<file path="src/rtl/move_pulse_decoder.sv">
// Turns well-formed 1,0,1,0,1,0 pulse bursts on four direction lines into move commands.
// Commands are buffered in a 2-entry queue behind valid/ready; malformed and dropped bursts are counted.

module move_pulse_decoder_line (
  input  logic clk,
  input  logic rst_n,
  input  logic i_in,
  output logic o_done,
  output logic o_err_entry
);

  typedef enum logic [2:0] {
    S_IDLE, S_H1, S_L1, S_H2, S_L2, S_H3, S_ERR
  } state_t;

  state_t r_state;
  logic   r_done;

  always_ff @(posedge clk or negedge rst_n) begin
    if (!rst_n) begin
      r_state <= S_IDLE;
      r_done  <= 1'b0;
    end else begin
      r_done <= 1'b0;
      case (r_state)
        S_IDLE: if (i_in) r_state <= S_H1;
        S_H1:   r_state <= i_in ? S_ERR : S_L1;
        S_L1:   r_state <= i_in ? S_H2  : S_ERR;
        S_H2:   r_state <= i_in ? S_ERR : S_L2;
        S_L2:   r_state <= i_in ? S_H3  : S_ERR;
        S_H3: begin
          if (i_in) begin
            r_state <= S_ERR;
          end else begin
            r_state <= S_IDLE;
            r_done  <= 1'b1;
          end
        end
        S_ERR:   if (!i_in) r_state <= S_IDLE;
        default: r_state <= S_IDLE;
      endcase
    end
  end

  // Flags the edge that moves the FSM into ERR, so a stuck-high line counts once.
  always_comb begin
    o_err_entry = 1'b0;
    case (r_state)
      S_H1, S_H2, S_H3: o_err_entry = i_in;
      S_L1, S_L2:       o_err_entry = !i_in;
      default:          o_err_entry = 1'b0;
    endcase
  end

  assign o_done = r_done;

endmodule

module move_pulse_decoder #(
  parameter int CNT_W      = 8,
  parameter int FIFO_DEPTH = 2
) (
  input  logic             clk,
  input  logic             rst_n,
  input  logic             btn_up,
  input  logic             btn_down,
  input  logic             btn_left,
  input  logic             btn_right,
  input  logic             mv_ready,
  input  logic             clear_cnts,
  output logic             mv_valid,
  output logic [1:0]       mv_dir,
  output logic [CNT_W-1:0] err_cnt,
  output logic [CNT_W-1:0] drop_cnt
);

  localparam logic [CNT_W-1:0] CNT_MAX = '1;
  localparam logic [1:0]       Q_FULL  = 2'(FIFO_DEPTH);

  logic [3:0] w_btn;
  logic [3:0] w_done;
  logic [3:0] w_err;
  logic       w_win_vld;
  logic [1:0] w_win_dir;
  logic       w_pop;
  logic       w_push;
  logic       w_discard;
  logic [2:0] w_err_inc;
  logic [2:0] w_drop_inc;

  logic [1:0] r_mem [2];
  logic [1:0] r_cnt;
  logic [CNT_W-1:0] r_err_cnt;
  logic [CNT_W-1:0] r_drop_cnt;

  assign w_btn = {btn_right, btn_left, btn_down, btn_up};

  for (genvar g = 0; g < 4; g++) begin : g_line
    move_pulse_decoder_line u_line (
      .clk         (clk),
      .rst_n       (rst_n),
      .i_in        (w_btn[g]),
      .o_done      (w_done[g]),
      .o_err_entry (w_err[g])
    );
  end

  function automatic logic [2:0] pop4(input logic [3:0] v);
    return 3'(v[0]) + 3'(v[1]) + 3'(v[2]) + 3'(v[3]);
  endfunction

  function automatic logic [CNT_W-1:0] sat_add(input logic [CNT_W-1:0] c, input logic [2:0] inc);
    logic [CNT_W:0] s;
    s = {1'b0, c} + (CNT_W+1)'(inc);
    if (s[CNT_W]) return CNT_MAX;
    return s[CNT_W-1:0];
  endfunction

  // Lowest line index wins: up > down > left > right.
  always_comb begin
    w_win_dir = 2'd3;
    if (w_done[0])      w_win_dir = 2'd0;
    else if (w_done[1]) w_win_dir = 2'd1;
    else if (w_done[2]) w_win_dir = 2'd2;
  end

  assign w_win_vld  = |w_done;
  assign w_pop      = (r_cnt != 2'd0) && mv_ready;
  assign w_push     = w_win_vld && ((r_cnt != Q_FULL) || w_pop);
  assign w_discard  = w_win_vld && !w_push;
  assign w_err_inc  = pop4(w_err);
  assign w_drop_inc = pop4(w_done) - 3'(w_win_vld) + 3'(w_discard);

  always_ff @(posedge clk or negedge rst_n) begin
    if (!rst_n) begin
      r_mem[0] <= 2'd0;
      r_mem[1] <= 2'd0;
      r_cnt    <= 2'd0;
    end else begin
      case ({w_push, w_pop})
        2'b10: begin
          if (r_cnt == 2'd0) r_mem[0] <= w_win_dir;
          else               r_mem[1] <= w_win_dir;
          r_cnt <= r_cnt + 2'd1;
        end
        2'b01: begin
          r_mem[0] <= r_mem[1];
          r_cnt    <= r_cnt - 2'd1;
        end
        2'b11: begin
          if (r_cnt == 2'd1) begin
            r_mem[0] <= w_win_dir;
          end else begin
            r_mem[0] <= r_mem[1];
            r_mem[1] <= w_win_dir;
          end
        end
        default: r_cnt <= r_cnt;
      endcase
    end
  end

  always_ff @(posedge clk or negedge rst_n) begin
    if (!rst_n) begin
      r_err_cnt  <= '0;
      r_drop_cnt <= '0;
    end else if (clear_cnts) begin
      r_err_cnt  <= '0;
      r_drop_cnt <= '0;
    end else begin
      r_err_cnt  <= sat_add(r_err_cnt, w_err_inc);
      r_drop_cnt <= sat_add(r_drop_cnt, w_drop_inc);
    end
  end

  assign mv_valid = (r_cnt != 2'd0);
  assign mv_dir   = r_mem[0];
  assign err_cnt  = r_err_cnt;
  assign drop_cnt = r_drop_cnt;

endmodule

</file>
<file path="config.mk">
export PLATFORM = ihp-sg13g2
export DESIGN_NAME = move_pulse_decoder
export DESIGN_NICKNAME = d
export VERILOG_FILES = /design/src/rtl/move_pulse_decoder.sv
export SDC_FILE = /design/constraint.sdc
export NUM_CORES = 1
export LEC_CHECK = 0
export ABC_AREA = 1
export BUFFER_PORTS_ARGS = -buffer_cell sg13g2_buf_4
export CORE_AREA = 35 35 124 127
export CTS_CLUSTER_SIZE = 8
export DETAILED_ROUTE_END_ITERATION = 6
export DIE_AREA = 0 0 159 162
export PLACE_DENSITY = 0.73
export SKIP_LAST_GASP = 1
export SYNTH_ARGS = -nofsm -noshare
export SYNTH_HDL_FRONTEND = slang
export SYNTH_SLANG_ARGS = --single-unit
</file>
<file path="constraint.sdc">
create_clock -name clk -period 1.7 [get_ports clk]
set_input_delay 0.17 -clock clk [delete_from_list [all_inputs] [get_ports clk]]
set_output_delay 0.17 -clock clk [all_outputs]
set_load 0.03 [all_outputs]
</file>
# Word-level counts from Yosys, hierarchy flattened
# Index checks and enable logic that the tools add are counted.
# W data, S select, Z words.
# totals
register_bits,38
output_inout_bits,19
wordCells,162
# classes
add_sub_neg,12
n_eq_ne,40
muxes,64
reduce_logical,33
# op_table
operator,n
$pmux W3 S7,4
$mux W3,20
$mux W8,6
$eq A3 B3 Y1 const B,12
$mux W2,14
$eq A3 B2 Y1 const B,8
$ne A2 B2 Y1 const B,12
$add A8 B3 Y9,2
$mux W1,13
$eq A3 B1 Y1 const B,4
$logic_not A3 Y1,4
$reduce_or A3 Y1,4
$reduce_and A2 Y1,5
$add A3 B1 Y3,3
$pmux W1 S2,4
$pmux W2 S2,2
$reduce_or A2 Y1,4
$add A2 B1 Y3,2
$pmux W2 S3,1
$reduce_bool A2 Y1,3
$logic_not A1 Y1,5
$add A1 B1 Y2,2
$eq A2 B1 Y1 const B,2
$eq A2 B2 Y1 const B,2
9 further kinds,11

# Depth between registers and ports, before layout
# Gate-level depths: netlist (run 1).
# depth
ltp_word,12
ltp_mapped,17
mapped_depth_nobuf,17

# By module
# Synthesis (run 1) repeated with hierarchy kept, for this count alone.
# unflattened
hier_cells,287
hier_area_um2,4100.5
# modules_own_cells
mod,instances,cells_each,area_per_inst_um2,seq_area_each_um2
move_pulse_decoder,1,167,2373.2,1077.8
move_pulse_decoder_line,4,30,431.8,196.0

# Least setup slack after synthesis (run 1)
# OpenSTA, ideal clock, no wires.
# synth_timing
kind,flip-flop to flip-flop
start,register g_line[2].u_line.r_done
end,register r_drop_cnt[0] (netlist: drop_cnt[0])
setup_ns,0.128
t_arrival_ns,1.365
t_required_ns,1.572
slack_ns,0.208
stages_incl_launch_ff,14
n_path_buf,0
period_less_slack_ns,1.492
path_cell_list,dfrbpq_1 nor2_2 a21oi_2 nand2_2 nand3_1 nor2b_1 xnor2_1 nor2_2 a21oi_2 nor2_2 nor2b_2 nor3_2 nand4_1 a21oi_1
# synth_via
elab_chain_cells,10
elab_cells_between_ends,13
cone_classes,5 x add/sub; 4 x mux; 4 x reduce/logical
# synth_lines
element,line_no,text
start: declaration,17,logic r_done;
start signal: assignment,22,r_done <= 1'b0;
start signal: assignment,24,r_done <= 1'b0;
start signal: assignment,36,r_done <= 1'b1;
branches (longest 4 deep; another with $add A2 B1 Y3),--,
$add A3 B1 Y3 *,132,assign w_drop_inc = pop4(w_done) - 3'(w_win_vld) + 3'(w_discard);
$add A8 B3 Y9 *,114,"s = {1'b0, c} + (CNT_W+1)'(inc);"
$mux W1,115,if (s[CNT_W]) return CNT_MAX;
$mux W1,167,end else if (clear_cnts) begin
$mux W8 *,116,return s[CNT_W-1:0];
$mux W8 *,167,
end signal: assignment,172,"r_drop_cnt <= sat_add(r_drop_cnt, w_drop_inc);"
end: declaration,94,logic [CNT_W-1:0] r_drop_cnt;
# Mark *: on every way between the ends. The select of a mux whose other input is x is not followed.
# A chain may end at the register's enable or synchronous reset.

# Worst setup path after layout (run 1)
# layout_timing
start,register g_line[2].u_line.r_done
end,register r_drop_cnt[1] (netlist: drop_cnt[1])
# The elaborated chain is that of the path after synthesis.

==> flow_summary.json, run 1 <==
{
  "status": "finished, final reports clean",
  "design_area_um2": 4630,
  "syn_to_final_growth_pct": 19.8,
  "drv_slew": 0,
  "drt-pass1-iter-count": 4,
  "syn_inst": 262,
  "crit_fanout": 6,
  "irDropWorstVdd_mv": 7.25,
  "synthSimpleGateAreaFrac_pct": 24.0,
  "tap_cells": 0,
  "ys_types": 28,
  "multi_input_area_um2": 1830,
  "htreeDepth": 3,
  "antenna_found_initial": 0,
  "dieArea_um2": 25800,
  "post_dp_cell_area_um2": 4290,
  "startpoint_type": "register",
  "drive_gt1_share_pct": 27.1,
  "io_buffer_count": 26,
  "p_leak_nw": 220,
  "antenna_left": 0,
  "yosysSeqAreaShare_pct": 48.1,
  "antennaDiodeCount": 0,
  "criticalPathCategory": "reg2reg",
  "hold_class": "in2reg",
  "cts_buffers": 9,
  "yosysTopAreaCell": "dfrbpq_1",
  "finalCritPeriodShare_pct": 95.8,
  "drv_fanout": 0,
  "num_vias": 1830,
  "grtUsageTotal_pct": 3.39,
  "ios": 27,
  "power_density_nw_per_um2": 706,
  "seq_area_um2": 1870,
  "grt_max_degree": 9,
  "rsz0062_at_grt": "yes",
  "cp_slowest_cell": "dfrbpq_2",
  "wl_per_cell_um": 20.6,
  "path_cells": "nor2_2, a21oi_2, nand2_2, nand3_1, nor2b_2, xnor2_1, nor2_2, a21oi_2, nor2_2, nor2b_2, nor3_2, nand4_1, buf_4, a21oi_1",
  "post-route-util_pct": 60.0,
  "synth.area.mux_share_pct": 0.469,
  "gp_congestion": 0.485,
  "fin_skew_ns": 0.00676,
  "synth-compound-area-share_pct": 13.5,
  "metal4_length_um": 69,
  "slew_headroom_pct": 91.0,
  "syn-num-nets": 270,
  "drt-initial-drc-count": 124,
  "hold_viol": 0,
  "end_kind": "register",
  "synth_comb_area_leader": "simple AND/OR/NAND/NOR gates",
  "clk_latency_ns": 0.23,
  "netlist_area_um2": 3870,
  "cp.arrival_ns": 1.73,
  "synth_commonest_cells": "inv_1 (39), dfrbpq_1 (38), nand2_1 (33)",
  "synth.ff_latch_count": 38,
  "wl_metal2_um": 3740,
  "dp.cells": 294,
  "num_rows": 23,
  "die_h_um": 162,
  "required_ns": 1.80,
  "wirelength_um": 6520,
  "nets": 325,
  "layout.cells.non_filler": 317,
  "fill_cells": 415,
  "start_util_pct": 50.1,
  "yosysWarnings": 1,
  "timing.hold.ws_ns": 0.0969,
  "worst_pin_slew_ns": 0.227,
  "cts_tree": "built",
  "yosys-top-cells-area": "dfrbpq_1 (48%), a21oi_1 (7.0%), xnor2_1 (6.8%), nand2_1 (6.2%), inv_1 (5.5%)",
  "clkTransAtPathRegs_ns": 0.04,
  "ctsRootBufferMaster": "buf_4",
  "yosysMostFrequentCell": "inv_1",
  "routed-wl-metal3_um": 2710,
  "cp_slowest_stage_delay_ns": 0.20,
  "max_freq_mhz": 614,
  "cpLargestDelayFamily": "simple AND/OR/NAND/NOR gates",
  "avgViaCountPerCell": 5.77,
  "synth_top_area_share_pct": 48.1,
  "grt_pass1_vias": 1736,
  "synth_area_per_cell_um2": 14.8,
  "cts.sinks": 38,
  "synthFlopType": "dfrbpq_1",
  "die_x_um": 159,
  "crit_path_frequent_cell": "nor2_2",
  "maxCapViolCount": 0,
  "finalSetupViolations": 0,
  "period_minus_slack_ns": 1.63,
  "hpwl_um": 5030,
  "worst-path-buf-inv": 1,
  "grt-ovfl-total": 0,
  "cts_max_path_buffers": 2,
  "grt_first_pass_wirelength_um": 10100,
  "drc_errors": 0,
  "core_area_um2": 7720,
  "synth_xor_area_share_pct": 7.13
}
placed cells by master (no fill, tap or decap), types with 4 or more instances in the layout:
cell      instances
a21oi_1          21
a21oi_2          14
buf_1            17
buf_4            36
dfrbpq_1         34
dfrbpq_2          4
inv_1            40
inv_2             5
nand2_1          29
nand2_2           8
nand3_1          14
nand4_1           4
nor2_1           16
nor2_2            7
nor2b_2           4
nor3_1            8
nor3_2            4
o21ai_1          14
xnor2_1          18
routing by layer:
layer	track usage, %	vias up	part of all wire [%]
Metal1	-	997	-
Metal4	0	0	1.1
Metal2	8.29	810	57
Metal3	5.56	23	42
Metal5	0	-	0
kinds of logic (layout without fill, tap and decap cells):
kind of cell / after synthesis / in the layout
compound gates: 53 / 53
xor+xnor: 19 / 19
buf+inv: 46 / 101
flops: 38 / 38
mux: 1 / 1
simple gates: 105 / 105
final timing paths:
check | from | to | slack [ns] | cells past startpoint
worst max register to register | g_line[2].u_line.o_done$_DFF_PN0_ | drop_cnt[1]$_DFF_PN0_ | 0.07 | 14
worst min-delay path | btn_right | g_line[3].u_line.o_done$_DFF_PN0_ | 0.1 | 2
worst min register to register | g_line[1].u_line.r_state[0]$_DFFE_PN0P_ | g_line[1].u_line.r_state[0]$_DFFE_PN0P_ | 0.28 | 1
max in group asynchronous | rst_n | g_line[0].u_line.r_state[0]$_DFFE_PN0P_ | 1.07 | 3
worst max-delay path | g_line[2].u_line.o_done$_DFF_PN0_ | drop_cnt[1]$_DFF_PN0_ | 0.07 | 14
min in group asynchronous | rst_n | g_line[1].u_line.r_state[1]$_DFFE_PN0P_ | 0.15 | 1
layout make-up:
class                           count  share of cell area, %
Multi-Input combinational cell    178                   39.6
Clock inverter                      2                  0.235
Clock buffer                        9                   2.82
Inverter                           43                   5.25
Sequential cell                    38                   40.4
Timing Repair Buffer               47                   11.7
where the power goes:
part	internal [mW]	switching, mW
clock	0.197	0.197
combinational	0.510	0.650
sequential	1.57	0.143
total	2.28	0.991
repair_timing:
action	CTS	global route
setup buffers	0	12
gates resized for setup	0	27
hold buffers	0	0
endpoints found under the setup margin	0	16
per-stage QoR:
step / setup TNS (ns) / power [mW] / setup WS [ns]
after detailed placement: 0 / 2.78 / 0.0529
after global placement: 0 / 2.76 / 0.0901
after CTS: 0 / 3.18 / 0.0418
after floorplan: 0 / 2.50 / 0.208
final: 0 / 3.27 / 0.0712
after global routing: -0.153 / 3.47 / -0.0458
flip-flops by register name, indices dropped and copies added (netlist names):
| register | flops |
|---|---|
| r_mem | 2 |
| r_cnt | 2 |
| drop_cnt | 8 |
| g_line.u_line.r_state | 12 |
| g_line.u_line.o_done | 4 |
| mv_dir | 2 |
| err_cnt | 8 |
Power figures use the tool's default switching activity.
==> run 2, diff against run 1 <==
BUFFER_PORTS_ARGS = not set   (was -buffer_cell sg13g2_buf_4)
DONT_BUFFER_PORTS = 1   (was not set)
PLACE_DENSITY = 0.69   (was 0.73)
==> flow_summary.json, run 2 (synthesized netlist as in run 1, its figures left out) <==
{
  "status": "finished, final reports clean",
  "cts_tree": "built",
  "rsz0062_at_grt": "yes",
  "grt_first_pass_wirelength_um": 9510,
  "num_rows": 23,
  "power_density_nw_per_um2": 741,
  "dp.cells": 263,
  "crit-reg2reg-launch": "g_line[3].u_line.o_done$_DFF_PN0_",
  "worst_pin_slew_ns": 0.223,
  "grt_max_degree": 39,
  "drt-pass1-iter-count": 4,
  "worst-path-buf-inv": 1,
  "avgViaCountPerCell": 6.07,
  "place_ws_ns": 0.0208,
  "drv_fanout": 0,
  "htreeDepth": 3,
  "tns_ns": 0,
  "grt_util_metal3_pct": 5.21,
  "use_metal4_pct": 0,
  "post-route-util_pct": 55.1,
  "layout_commonest_cell": "inv_1",
  "ctsRootBufferMaster": "buf_4",
  "wirelength_um": 6500,
  "end_kind": "register",
  "antenna_left": 0,
  "dieArea_um2": 25800,
  "cp.arrival_ns": 1.77,
  "grtUsageTotal_pct": 3.23,
  "crit_path_frequent_cell": "nor2_2",
  "criticalPathCategory": "reg2reg",
  "hpwl_um": 4540,
  "drc_errors": 0,
  "die_x_um": 159,
  "cts_buffers": 9,
  "drt-initial-drc-count": 108,
  "p_leak_nw": 241,
  "antenna_found_initial": 0,
  "largest-register": "g_line.u_line.r_state",
  "die_h_um": 162,
  "finalSetupViolations": 0,
  "fin_ws_ns": 0.0222,
  "maxCapViolCount": 0,
  "fin_skew_ns": 0.00611,
  "io_buffer_count": 0,
  "cp_slowest_cell": "dfrbpq_2",
  "drv_slew": 0,
  "tap_cells": 0,
  "cts_max_path_buffers": 2,
  "largest_reg_flops": 12,
  "drive_gt1_share_pct": 18.2,
  "slew_headroom_pct": 91.1,
  "hold_viol": 0,
  "gr-usage-metal2_pct": 8.01,
  "gp_congestion": 0.494,
  "wl_per_cell_um": 22.3,
  "layout.cells.non_filler": 291,
  "num_vias": 1765,
  "cpLargestDelayFamily": "simple AND/OR/NAND/NOR gates",
  "startpoint_type": "register",
  "period_minus_slack_ns": 1.68,
  "antennaDiodeCount": 0,
  "ios": 27,
  "core_area_um2": 7720,
  "irDropWorstVdd_mv": 5.20,
  "max_freq_mhz": 596,
  "clkTransAtPathRegs_ns": 0.04,
  "clk_latency_ns": 0.23,
  "top_usage_layer": "Metal2",
  "crit_fanout": 6,
  "path_cells": "nor2_2, a21oi_2, nand2_2, nand3_1, nor2b_2, xnor2_1, nor2_2, a21oi_2, nor2_2, nor2b_2, nor3_2, nand4_1, buf_2, a21oi_1",
  "start_util_pct": 50.1,
  "cp_slowest_stage_delay_ns": 0.20,
  "grt-ovfl-total": 0,
  "nets": 299,
  "hold_class": "in2async",
  "syn_to_final_growth_pct": 10.0,
  "layout_common_cells": "inv_1 (41), dfrbpq_1 (33), nand2_1 (31)",
  "critPathLaunch": "g_line[3].u_line.o_done$_DFF_PN0_",
  "grt_pass1_vias": 1618,
  "cts.sinks": 38,
  "total_power_mw": 3.15,
  "finalCritPeriodShare_pct": 98.7,
  "required_ns": 1.79,
  "fill_cells": 410
}
[run 2: changes by cell type in the layout (fill, tap and decap cells not counted), moves of 2 or more]
| cell | change |
|---|---|
| buf_4 | -27 |
| a21oi_1 | +4 |
| a21oi_2 | -4 |
| dlygate4sd3_1 | +4 |
| buf_1 | -2 |
| nand2_1 | +2 |
| nand2_2 | -2 |
[run 2: worst paths after layout]
check	end	slack (ns)	cells past startpoint
max reg2reg	drop_cnt[5]$_DFF_PN0_	0.02	14
min reg2reg	g_line[1].u_line.r_state[0]$_DFFE_PN0P_	0.27	1
min in group clk	g_line[2].u_line.r_state[0]$_DFFE_PN0P_	0.05	2
max	drop_cnt[5]$_DFF_PN0_	0.02	14
max in group asynchronous	drop_cnt[1]$_DFF_PN0_	1.62	0
min	g_line[3].u_line.o_done$_DFF_PN0_	0.04	0
[run 2: area by class of cell]
type / instances / area (um2) / share of cell area, %
flip-flops and latches: 38 / 1870 / 44.0
multi-input cells: 178 / 1810 / 42.5
inverters: 43 / 241 / 5.67
repair buffers: 21 / 192 / 4.52
clock buffers: 9 / 131 / 3.07
clock inverters: 2 / 10.9 / 0.256
[run 2: worst register-to-register path, delay by kind of cell (launching register included)]
kind / cells / stage delay, ns
DFF: 1 / 0.20
and+or+nand+nor: 9 / 0.84
AOI/OAI and AO/OA: 3 / 0.24
xor gates and xnor gates: 1 / 0.13
buffers and inverters: 1 / 0.13
[run 2: what timing repair did]
| item | CTS | global route |
|---|---|---|
| setup buffers | 0 | 11 |
| resized for setup | 1 | 20 |
| pin swaps | 0 | 8 |
| hold buffers | 3 | 1 |
| setup endpoints to repair | 1 | 16 |
| hold endpoints to repair | 14 | 1 |
[run 2: stage by stage]
| step | instance area, um2 | hold WS (ns) |
|---|---|---|
| 3_5_place_dp | 3870 | 0.232 |
| 5_1_grt | 4250 | 0.0366 |
| 2_1_floorplan | 3870 | 0.223 |
| 6_report | 4250 | 0.0440 |
| 4_1_cts | 4070 | 0.00613 |
| 3_3_place_gp | 3870 | 0.231 |
[run 2: power by group]
part           internal [mW]  switching (mW)
logic                  0.424           0.548
registers               1.57           0.207
clock network          0.197           0.201
total                   2.20           0.956
[run 2: layer usage]
layer,wire length (um),share of wire [%]
Metal5,0,0
Metal4,201,3.1
Metal3,2690,41
Metal2,3610,56
==> run 3, diff against run 2 <==
GPL_TIMING_DRIVEN = 0   (was not set)
==> flow_summary.json, run 3 (synthesized netlist as in run 1, its figures left out) <==
{
  "fill_cells": 434,
  "ctsRootBufferMaster": "buf_4",
  "clk_latency_ns": 0.22,
  "slew_headroom_pct": 91.2,
  "tap_cells": 0,
  "syn_to_final_growth_pct": 11.5,
  "layout_commonest_cell": "inv_1",
  "drv_fanout": 0,
  "hold_class": "in2async",
  "timing.hold.ws_ns": 0.0464,
  "critPathLaunch": "g_line[2].u_line.o_done$_DFF_PN0_",
  "irDropWorstVdd_mv": 6.11,
  "crit_path_frequent_cell": "nor2_2",
  "grt_pass1_vias": 1643,
  "nets": 303,
  "r2r_cells": 14,
  "dieArea_um2": 25800,
  "cts.sinks": 38,
  "maxCapViolCount": 0,
  "period_minus_slack_ns": 1.69,
  "drt-pass1-iter-count": 4,
  "grtUsageTotal_pct": 3.22,
  "grt-ovfl-total": 0,
  "endpoint": "drop_cnt[0]$_DFF_PN0_",
  "antennaDiodeCount": 0,
  "layout_common_cells": "inv_1 (40), dfrbpq_1 (33), nand2_1 (27)",
  "worstReg2RegEnd": "drop_cnt[0]$_DFF_PN0_",
  "p_leak_nw": 233,
  "drv_slew": 0,
  "required_ns": 1.80,
  "io_buffer_count": 0,
  "largest-register": "g_line.u_line.r_state",
  "crit-reg2reg-launch": "g_line[2].u_line.o_done$_DFF_PN0_",
  "max_freq_mhz": 591,
  "avgViaCountPerCell": 5.89,
  "num_rows": 23,
  "cts_buffers": 9,
  "core_area_um2": 7720,
  "power_density_nw_per_um2": 731,
  "rsz0062_at_grt": "yes",
  "grt_max_degree": 39,
  "num_vias": 1738,
  "regToRegSetupSlack_ns": 0.007,
  "largest_reg_flops": 12,
  "post_dp_cell_area_um2": 3870,
  "cts_max_path_buffers": 2,
  "hpwl_um": 4570,
  "antenna_found_initial": 0,
  "die_h_um": 162,
  "wl_per_cell_um": 21.1,
  "start_util_pct": 50.1,
  "die_x_um": 159,
  "end_kind": "register",
  "finalCritPeriodShare_pct": 99.6,
  "ios": 27,
  "design_area_um2": 4310,
  "cp.arrival_ns": 1.79,
  "cts_tree": "built",
  "gp_congestion": 0.487,
  "cp_slowest_cell": "dfrbpq_2",
  "worst_pin_slew_ns": 0.220,
  "drt-initial-drc-count": 75,
  "crit_fanout": 4,
  "clkTransAtPathRegs_ns": 0.04,
  "criticalPathCategory": "reg2reg",
  "total_power_mw": 3.15,
  "htreeDepth": 3,
  "drive_gt1_share_pct": 21.0,
  "wirelength_um": 6230,
  "status": "finished, final reports clean",
  "antenna_left": 0,
  "finalSetupViolations": 0,
  "hold_viol": 0,
  "path_cells": "nor2_2, a21oi_2, nand2_2, nand3_1, nor2b_2, xnor2_1, nor2_2, a21oi_2, nor2_2, nor2b_2, nor3_2, nand4_1, buf_2, a21oi_1",
  "fin_skew_ns": 0.00432,
  "grt_first_pass_wirelength_um": 9580,
  "tns_ns": 0,
  "startpoint_type": "register",
  "drc_errors": 0,
  "cp_slowest_stage_delay_ns": 0.20
}
## run 3: timing repair
item	4_1_cts	5_1_grt
endpoints found under the hold margin	5	1
resized for setup	0	27
setup endpoints to repair	12	16
pin swaps	0	16
cloned	0	0
setup buffers	3	15
hold buffers	2	1
## run 3: how the worst min path moves through the flow
stage	depth (start not counted)	startpoint	slack, ns	endpoint
2_1_floorplan	1	clear_cnts	0.22	drop_cnt[0]$_DFF_PN0_
3_3_place_gp	1	clear_cnts	0.23	err_cnt[7]$_DFF_PN0_
3_5_place_dp	1	clear_cnts	0.23	drop_cnt[0]$_DFF_PN0_
4_1_cts	1	btn_right	0.004	g_line[3].u_line.o_done$_DFF_PN0_
5_1_grt	0	rst_n	0.04	g_line[1].u_line.r_state[0]$_DFFE_PN0P_
6_report	0	rst_n	0.05	g_line[1].u_line.r_state[0]$_DFFE_PN0P_
## run 3: critical path, delay by kind of cell (launching register included)
kind	cells	cell delay, ns
AO/OA/AOI/OAI	3	0.23
XOR/XNOR	1	0.13
buffers and inverters	1	0.14
flip-flops	1	0.20
AND/OR/NAND/NOR	9	0.86
## run 3: per-layer routing
layer | GRT usage (%) | wire (um) | up-vias
Metal1 | - | - | 957
Metal2 | 8.25 | 3610 | 769
Metal3 | 4.99 | 2580 | 12
Metal4 | 0 | 41 | 0
Metal5 | 0 | 0 | -
## run 3: report_power, final
part / switching (mW) / total [mW] / internal (mW)
clock network: 0.195 / 0.392 / 0.197
logic: 0.560 / 0.989 / 0.429
registers: 0.193 / 1.77 / 1.57
total: 0.948 / 3.15 / 2.20
## run 3: final cells by class
type | instances | area [um2] | share of cell area (%)
Timing Repair Buffer | 22 | 200 | 4.63
Buffer | 3 | 21.8 | 0.505
Sequential cell | 38 | 1870 | 43.4
Multi-Input combinational cell | 178 | 1830 | 42.5
Clock inverter | 2 | 10.9 | 0.253
Inverter | 43 | 243 | 5.64
Clock buffer | 9 | 131 | 3.03
## run 3: per-stage QoR
stage | utilization [%] | setup slack (ns) | instances
after global routing | 55.8 | -0.120 | 295
after CTS | 52.8 | 0.00180 | 279
final | 55.8 | 0.00723 | 295
after detailed placement | 50.2 | -0.109 | 263
after global placement | 50.1 | -0.0122 | 262
after floorplan | - | 0.208 | 262
